$ cat src/rtl/traffic_phase_sequencer.sv
// Two-road junction phase controller: loads the countdown timer and sequences main, side and pedestrian phases.
// Every output is registered, one edge after the flag that caused it; there is no backpressure and no flag-to-output path.
module traffic_phase_sequencer #(
  parameter int MAIN_GREEN_TENS = 3,
  parameter int SIDE_GREEN_TENS = 2,
  parameter int PED_TENS        = 1,
  parameter int ALLRED_CYCLES   = 2
) (
  input  logic       myClock,
  input  logic       reset,
  input  logic       counterNotZero,
  input  logic       counterNotFive,
  input  logic       pedRequest,
  output logic       load,
  output logic [1:0] tensValue,
  output logic [2:0] mainLight,
  output logic [2:0] sideLight,
  output logic       pedWalk,
  output logic       pedFlash,
  output logic       pedPending
);

  typedef enum logic [2:0] {
    INIT,
    MAIN_GREEN,
    MAIN_AMBER,
    ALLRED_A,
    SIDE_GREEN,
    SIDE_AMBER,
    ALLRED_B,
    PED_WALK
  } phaseT;

  localparam logic [1:0] MAIN_LOAD_TENS = 2'(MAIN_GREEN_TENS);
  localparam logic [1:0] SIDE_LOAD_TENS = 2'(SIDE_GREEN_TENS);
  localparam logic [1:0] PED_LOAD_TENS  = 2'(PED_TENS);
  localparam logic [1:0] CLEAR_LAST     = 2'(ALLRED_CYCLES - 1);

  localparam logic [2:0] RED   = 3'b100;
  localparam logic [2:0] AMBER = 3'b010;
  localparam logic [2:0] GREEN = 3'b001;

  phaseT      state;
  logic [1:0] clearCount;
  logic       atZero;
  logic       atFive;

  // During the load cycle the timer still shows the previous phase's count, so its flags are stale.
  assign atZero = !load && !counterNotZero;
  assign atFive = !load && !counterNotFive;

  always_ff @(posedge myClock or negedge reset) begin
    if (!reset) begin
      state      <= INIT;
      load       <= 1'b0;
      tensValue  <= 2'd0;
      mainLight  <= RED;
      sideLight  <= RED;
      pedWalk    <= 1'b0;
      pedFlash   <= 1'b0;
      pedPending <= 1'b0;
      clearCount <= 2'd0;
    end else begin
      load <= 1'b0;
      if (pedRequest && state != PED_WALK) pedPending <= 1'b1;

      case (state)
        INIT: begin
          state     <= MAIN_GREEN;
          load      <= 1'b1;
          tensValue <= MAIN_LOAD_TENS;
          mainLight <= GREEN;
        end
        MAIN_GREEN: begin
          if (atZero || atFive) begin
            state     <= MAIN_AMBER;
            mainLight <= AMBER;
          end
        end
        MAIN_AMBER: begin
          if (atZero) begin
            state      <= ALLRED_A;
            mainLight  <= RED;
            clearCount <= CLEAR_LAST;
          end
        end
        ALLRED_A: begin
          if (clearCount == 2'd0) begin
            state     <= SIDE_GREEN;
            load      <= 1'b1;
            tensValue <= SIDE_LOAD_TENS;
            sideLight <= GREEN;
          end else begin
            clearCount <= clearCount - 2'd1;
          end
        end
        SIDE_GREEN: begin
          if (atZero || atFive) begin
            state     <= SIDE_AMBER;
            sideLight <= AMBER;
          end
        end
        SIDE_AMBER: begin
          if (atZero) begin
            state      <= ALLRED_B;
            sideLight  <= RED;
            clearCount <= CLEAR_LAST;
          end
        end
        ALLRED_B: begin
          if (clearCount == 2'd0) begin
            load <= 1'b1;
            if (pedPending) begin
              // Clearing here overrides a request arriving on this same edge.
              state      <= PED_WALK;
              tensValue  <= PED_LOAD_TENS;
              pedWalk    <= 1'b1;
              pedPending <= 1'b0;
            end else begin
              state     <= MAIN_GREEN;
              tensValue <= MAIN_LOAD_TENS;
              mainLight <= GREEN;
            end
          end else begin
            clearCount <= clearCount - 2'd1;
          end
        end
        PED_WALK: begin
          if (atZero) begin
            state     <= MAIN_GREEN;
            load      <= 1'b1;
            tensValue <= MAIN_LOAD_TENS;
            mainLight <= GREEN;
            pedWalk   <= 1'b0;
            pedFlash  <= 1'b0;
          end else if (atFive) begin
            pedWalk  <= 1'b0;
            pedFlash <= 1'b1;
          end
        end
        default: state <= INIT;
      endcase
    end
  end

endmodule

$ cat config.mk
export PLATFORM = ihp-sg13g2
export DESIGN_NAME = traffic_phase_sequencer
export DESIGN_NICKNAME = d
export VERILOG_FILES = /design/src/rtl/traffic_phase_sequencer.sv
export SDC_FILE = /design/constraint.sdc
export NUM_CORES = 1
export LEC_CHECK = 0
export BUFFER_PORTS_ARGS = -buffer_cell sg13g2_buf_4
export CORE_AREA = 24 24 87 90
export DETAILED_ROUTE_END_ITERATION = 10
export DIE_AREA = 0 0 111 114
export PLACE_DENSITY = 0.7
export SLEW_MARGIN = 40
export SYNTH_ARGS = -nofsm -noshare
export SYNTH_HDL_FRONTEND = slang
export SYNTH_SLANG_ARGS = --single-unit
$ cat constraint.sdc
create_clock -name myClock -period 1.4 [get_ports myClock]
set_clock_uncertainty 0.2 [all_clocks]
set_input_delay 0.28 -clock myClock [delete_from_list [all_inputs] [get_ports myClock]]
set_output_delay 0.28 -clock myClock [all_outputs]
set_load 0.05 [all_outputs]
==> flow_metrics.py, run 1 <==
metrics = {
    "run_status": {
        "status": "completed",
    },
    "power": {
        "powerDensity_nw_per_um2": 1134,
        "p_int_mw": 1.454,
        "p_leak_nw": 116.5,
        "p_switching_mw": 0.9590,
        "pwr-share-clk_pct": 8.0,
        "pwr-share-comb_pct": 48.0,
        "swShare_pct": 39.75,
        "seqPwrFrac_pct": 44.1,
        "vdd_drop_max_v": 0.01181,
    },
    "critical_path": {
        "r2r_cells": 5,
        "path_class": "flip-flop to primary output",
        "cp_data_required_time_ns": 0.92,
        "r2r-start": "state[1]",
        "path_max_fanout": 6,
        "startpoint_type": "flip-flop",
        "cp.arrival_ns": 0.78,
        "setup.worst_path.end_class": "primary output",
        "ff2ff_setup_slack_ns": 0.17,
        "r2r-end": "mainLight[2]",
    },
    "hold_path": {
        "hp-class": "input port to async pin",
    },
    "global_routing": {
        "overflow": 0,
        "grt_max_degree": 9,
        "grt_pass1_vias": 964,
        "antenna_found_initial": 0,
        "grtUsageTotal_pct": 4.248,
        "grt_pass1_wl_mm": 5.724,
    },
    "sta": {
        "rsz0062_at_grt": "no",
        "hold_viol_final": 0,
        "slew-limit-headroom_pct": 90.00,
        "finalSetupTns_ns": 0,
        "finalSetupViolCount": 0,
        "min_period_ns": 1.264,
        "worst_pin_slew_ns": 0.2507,
        "slew_viol_final": 0,
        "clock.fmax_mhz": 791.3,
        "period_share_pct": 90.27,
        "drv_fanout": 0,
    },
    "floorplanning": {
        "ios": 17,
        "fp.dieW_um": 111,
        "start_util_pct": 49.67,
        "dieArea_um2": 12650,
        "core_area_um2": 3803,
        "row_count": 16,
        "die_h_um": 114,
        "taps": 0,
    },
    "synth": {
        "synth_top_area_share_pct": 44.09,
        "syn_area_um2": 1889,
        "seq_area_frac_synth_pct": 44.09,
        "ys_warn_count": 1,
        "syn_area_per_cell_um2": 15.48,
        "synth_largest_area_cell": "dfrbpq_1",
        "synth_area_leaders": "dfrbpq_1, o21ai_1, a21oi_1",
        "syn_nets": 127,
        "syn_inst": 122,
        "ys_ff_latch": 17,
        "synth.distinct_cells": 30,
    },
    "detailed_routing": {
        "firstDrtPassIters": 4,
        "wl_metal4_um": 163,
        "dr.max_layer_used": "Metal4",
        "num_vias": 959,
        "ant_nets": 0,
        "metal2_length_mm": 1.736,
        "drc": 0,
        "drt_iter0_drc": 74,
        "viasPerCell": 6.393,
        "dr_wl_metal3_mm": 1.648,
        "wl_mm": 3.548,
        "wl_per_cell_um": 23.65,
    },
    "clocking": {
        "postCtsSetupBuffers": 0,
        "clk_latency_ns": 0.19,
        "cts_hold_buf": 0,
        "cts_tree": "done",
        "cts.repair.resized": 0,
        "clkSinkCount": 17,
        "cts_root_buf": "buf_2",
        "path_clk_slew_ns": 0.06,
        "cts_made_buffers": 5,
        "cts_buffer_depth": 2,
        "htree_levels": 2,
    },
    "finish": {
        "syn2layout_area_growth_pct": 12.68,
        "final_util_pct": 55.96,
        "drive_gt1_share_pct": 18.67,
        "diodes": 0,
        "nNetsFinal": 154,
    },
    "placement": {
        "dpl.hpwl_mm": 2.810,
        "io_buffers": 16,
        "place_congestion": 0.4698,
    },
    "job": {
        "max-cap-violations": 0,
    },
}
[sequential cells by signal, indices dropped and copies added, names as in the netlist]
name,flops
clearCount,2
sideLight,3
pedWalk,1
tensValue,2
pedFlash,1
state,3
mainLight,3
pedPending,1
load,1
[through the flow]
stage,power [mW],worst slack [ns],hold slack [ns],area (um^2),cells
final,2.413,0.1362,0.05619,2128,150
after global routing,2.568,0.06925,0.03840,2128,150
after CTS,2.423,0.1199,0.04663,2128,150
after detailed placement,2.230,0.1646,0.07793,2067,142
after global placement,2.221,0.1874,0.07614,2067,142
after floorplan,1.929,0.1894,0.09489,1889,122
[cell type report]
cell class / instances / area (um^2)
Fill cell: 208 / 1675
Multi-Input combinational cell: 87 / 858.2
Sequential cell: 17 / 832.8
Timing Repair Buffer: 27 / 315.7
Inverter: 11 / 59.88
Clock buffer: 5 / 45.36
Clock inverter: 3 / 16.33
[power groups by stage]
stage / clock network [mW] / logic [mW] / registers, mW
after floorplan: 0 / 0.704 / 1.22
after global placement: 0 / 1.15 / 1.07
after detailed placement: 0 / 1.15 / 1.08
after CTS: 0.199 / 1.16 / 1.06
after global routing: 0.221 / 1.26 / 1.09
final: 0.193 / 1.16 / 1.06
[cell usage after synthesis, drive strengths merged]
library cell	n
a21o	5
a21oi	15
a221oi	4
a22oi	3
and2	3
and4	1
buf	7
dfrbpq	17
inv	11
nand2	7
nand2b	2
nand3	3
nand3b	1
nand4	1
nor2	8
nor2b	5
nor3	4
nor4	2
o21ai	17
or2	4
or4	1
xnor2	1
[cells by family (layout without fill, tap and decap cells)]
| logic type | Yosys count | in the layout | synth area share, % |
|---|---|---|---|
| AOI/OAI and AO/OA | 44 | 44 | 23.53 |
| xor gates and xnor gates | 1 | 1 | 0.7685 |
| buffers and inverters | 18 | 46 | 10.47 |
| DFF | 17 | 17 | 44.09 |
| and+or+nand+nor | 42 | 42 | 21.13 |
[routing by layer]
metal	up-vias	track usage, %
Metal1	494	-
Metal2	433	10.57
Metal3	32	6.905
Metal4	0	0
Metal5	-	0
[layout by cell type (no fill, tap or decap)]
| cell | netlist | routed |
|---|---|---|
| nor4_1 | 1 | 1 |
| nand3_1 | 3 | 3 |
| nand2_1 | 6 | 6 |
| nor4_2 | 1 | 1 |
| and4_1 | 1 | 1 |
| nor2b_2 | 1 | 1 |
| nor2_1 | 6 | 6 |
| buf_4 | 2 | 16 |
| buf_1 | 1 | 9 |
| and2_1 | 3 | 3 |
| a21oi_1 | 15 | 15 |
| buf_2 | 1 | 7 |
| dfrbpq_1 | 17 | 17 |
| a21o_1 | 5 | 5 |
| nand3b_1 | 1 | 1 |
| nand2_2 | 1 | 1 |
| inv_1 | 11 | 14 |
| nor3_1 | 4 | 4 |
| nand2b_1 | 2 | 2 |
| or2_1 | 4 | 4 |
| nor2b_1 | 4 | 4 |
| xnor2_1 | 1 | 1 |
| nand4_1 | 1 | 1 |
| or4_1 | 1 | 1 |
| o21ai_1 | 17 | 17 |
| nor2_2 | 2 | 2 |
| a221oi_1 | 4 | 4 |
| a22oi_1 | 3 | 3 |
[critical path: stages, from the launching register on]
cell and delay [ns]:
dfrbpq_1 0.26, buf_1 0.17, buf_4 0.16
[worst max path at each step]
| stage | startpoint | end | slack [ns] | depth (start not counted) |
|---|---|---|---|---|
| final | load | load | 0.14 | 2 |
| after global placement | counterNotZero | clearCount[0] | 0.19 | 5 |
| after CTS | load | load | 0.12 | 2 |
| after detailed placement | counterNotZero | mainLight[2] | 0.16 | 5 |
| after global routing | load | load | 0.07 | 2 |
| after floorplan | load | mainLight[2] | 0.19 | 4 |
(Power assumes the default switching activity.)
==> run 2, diff against run 1 <==
--- a/config.mk
+++ b/config.mk
@@ -6,9 +6,9 @@
 export NUM_CORES = 1
 export LEC_CHECK = 0
 export BUFFER_PORTS_ARGS = -buffer_cell sg13g2_buf_4
-export CORE_AREA = 24 24 87 90
+export CORE_AREA = 18 18 81 84
 export DETAILED_ROUTE_END_ITERATION = 10
-export DIE_AREA = 0 0 111 114
+export DIE_AREA = 0 0 99 102
 export PLACE_DENSITY = 0.7
 export SLEW_MARGIN = 40
 export SYNTH_ARGS = -nofsm -noshare
==> run 2 against run 1 <==
  * Non-clock buffer count grew 2
  * Register-to-register slack lost 0.05 ns
  * Die area shrank 20%
  * Worst setup slack lost 0.019 ns
  * Clock power shrank 3%
  * Power grew 0.36%
  * Cell area grew 0.60%
  * Global-route usage grew 1.3 points
  * Sequential share of layout area shrank 0.23 points
  * First-iteration DRC count grew 95%
  * Core utilization shrank 2.6 points
  * Largest power group unchanged
  * Highest routed layer unchanged
==> flow_metrics.py, run 2 (synthesis gave the netlist of run 1 again) <==
metrics = {
    "placement": {
        "io_buffers": 16,
        "placed_cells": 144,
        "placed_area_um2": 2079,
        "place_congestion": 0.5114,
        "dpl.hpwl_mm": 2.804,
    },
    "detailed_routing": {
        "firstDrtPassIters": 4,
        "wl_metal4_um": 194,
        "wl_per_cell_um": 23.34,
        "drt_iter0_drc": 144,
        "num_vias": 996,
        "wl_mm": 3.547,
        "metal2_length_mm": 1.749,
        "viasPerCell": 6.553,
        "drc": 0,
        "ant_nets": 0,
        "dr_wl_metal3_mm": 1.602,
    },
    "critical_path": {
        "max_stage_delay_ns": 0.28,
        "startpoint_type": "flip-flop",
        "path_class": "flip-flop to flip-flop",
        "cp_data_required_time_ns": 1.27,
        "cp_slowest_cell": "dfrbpq_1",
        "cp_cell_sequence": "buf_2, buf_1, or2_1, o21ai_1, nor3_1, nor2_1",
        "path_max_fanout": 8,
        "ff2ff_setup_slack_ns": 0.12,
        "r2r-start": "state[1]",
        "cp.arrival_ns": 1.16,
        "setup.worst_path.end_class": "flip-flop",
        "r2r_cells": 6,
        "r2r-end": "state[0]",
    },
    "sta": {
        "drv_fanout": 0,
        "worst_pin_slew_ns": 0.2625,
        "period_share_pct": 91.60,
        "hold_viol_final": 0,
        "finalSetupViolCount": 0,
        "finalSetupTns_ns": 0,
        "rsz0062_at_grt": "no",
        "slew-limit-headroom_pct": 89.53,
        "clock.fmax_mhz": 779.8,
        "slew_viol_final": 0,
        "min_period_ns": 1.282,
    },
    "finish": {
        "stdcell_count": 152,
        "fillers": 241,
        "stdcell_area_um2": 2141,
        "syn2layout_area_growth_pct": 13.35,
        "top_regs": "mainLight (3), sideLight (3), state (3)",
        "nNetsFinal": 156,
        "multi_input_area_um2": 858.2,
        "layout_common_cells": "o21ai_1, dfrbpq_1, buf_4, a21oi_1, inv_1",
        "diodes": 0,
        "drive_gt1_share_pct": 17.76,
        "final_util_pct": 53.39,
        "regArea_um2": 832.8,
    },
    "floorplanning": {
        "start_util_pct": 47.10,
        "fp.dieW_um": 99,
        "dieArea_um2": 10100,
        "taps": 0,
        "core_area_um2": 4010,
        "die_h_um": 102,
        "ios": 17,
        "row_count": 17,
    },
    "power": {
        "vdd_drop_max_v": 0.005020,
        "p_leak_nw": 126.1,
        "powerDensity_nw_per_um2": 1131,
        "report.power.total_mw": 2.421,
    },
    "clocking": {
        "clk_latency_ns": 0.19,
        "postCtsSetupBuffers": 0,
        "cts.repair.resized": 0,
        "cts_root_buf": "buf_2",
        "cts_made_buffers": 5,
        "cts_tree": "done",
        "htree_levels": 2,
        "clkSinkCount": 17,
        "path_clk_slew_ns": 0.05,
        "cts_buffer_depth": 2,
        "cts_hold_buf": 0,
    },
    "global_routing": {
        "overflow": 0,
        "antenna_found_initial": 0,
        "grt_pass1_vias": 978,
        "grt_pass1_wl_mm": 5.983,
        "grt_max_degree": 9,
        "grtUsageTotal_pct": 5.517,
    },
    "hold_path": {
        "hp-class": "input port to async pin",
    },
    "job": {
        "max-cap-violations": 0,
    },
    "run_status": {
        "status": "completed",
    },
}
run 2: changes by cell type in the layout (fill, tap and decap cells not counted):
cell	before	now
buf_1	9	12
buf_2	7	6
run 2: area by class of cell:
cell class / count / share of cell area (%)
multi-input cells: 87 / 40.08
repair buffers: 29 / 15.34
flip-flops and latches: 17 / 38.90
clock inverters: 3 / 0.7627
clock buffers: 5 / 2.119
inverters: 11 / 2.797
run 2: worst max-delay path by stage:
stage / to / cells past startpoint / from
after detailed placement: mainLight[1] / 5 / state[1]
after CTS: state[0] / 6 / state[1]
after global placement: state[0] / 6 / state[1]
final: state[0] / 6 / state[1]
after floorplan: mainLight[2] / 4 / load
after global routing: mainLight[1] / 5 / state[1]
run 2: power breakdown:
group          internal (mW)  total (mW)  switching (mW)
Combinational          0.442        1.18           0.737
Sequential             0.939        1.05           0.116
Clock                 0.0773       0.188           0.110
run 2: layer usage:
metal / GRT usage [%] / vias to the layer above / share of wire (%)
Metal5: 0 / - / 0
Metal3: 8.324 / 35 / 45
Metal4: 0.2351 / 0 / 5.5
Metal2: 14.10 / 463 / 49
Metal1: - / 498 / -
run 2: stage by stage:
stage | hold WS [ns] | setup WS, ns
after floorplan | 0.09489 | 0.1894
after global placement | 0.08130 | 0.1584
after detailed placement | 0.08842 | 0.1660
after CTS | 0.05378 | 0.1455
after global routing | 0.02758 | 0.004254
final | 0.06202 | 0.1176
run 2: worst max-delay path, delay by kind of cell (launching register included):
kind	cells	cell delay, ns
AND/OR/NAND/NOR	3	0.31
AO/OA/AOI/OAI	1	0.08
flip-flops	1	0.28
buffers and inverters	2	0.29
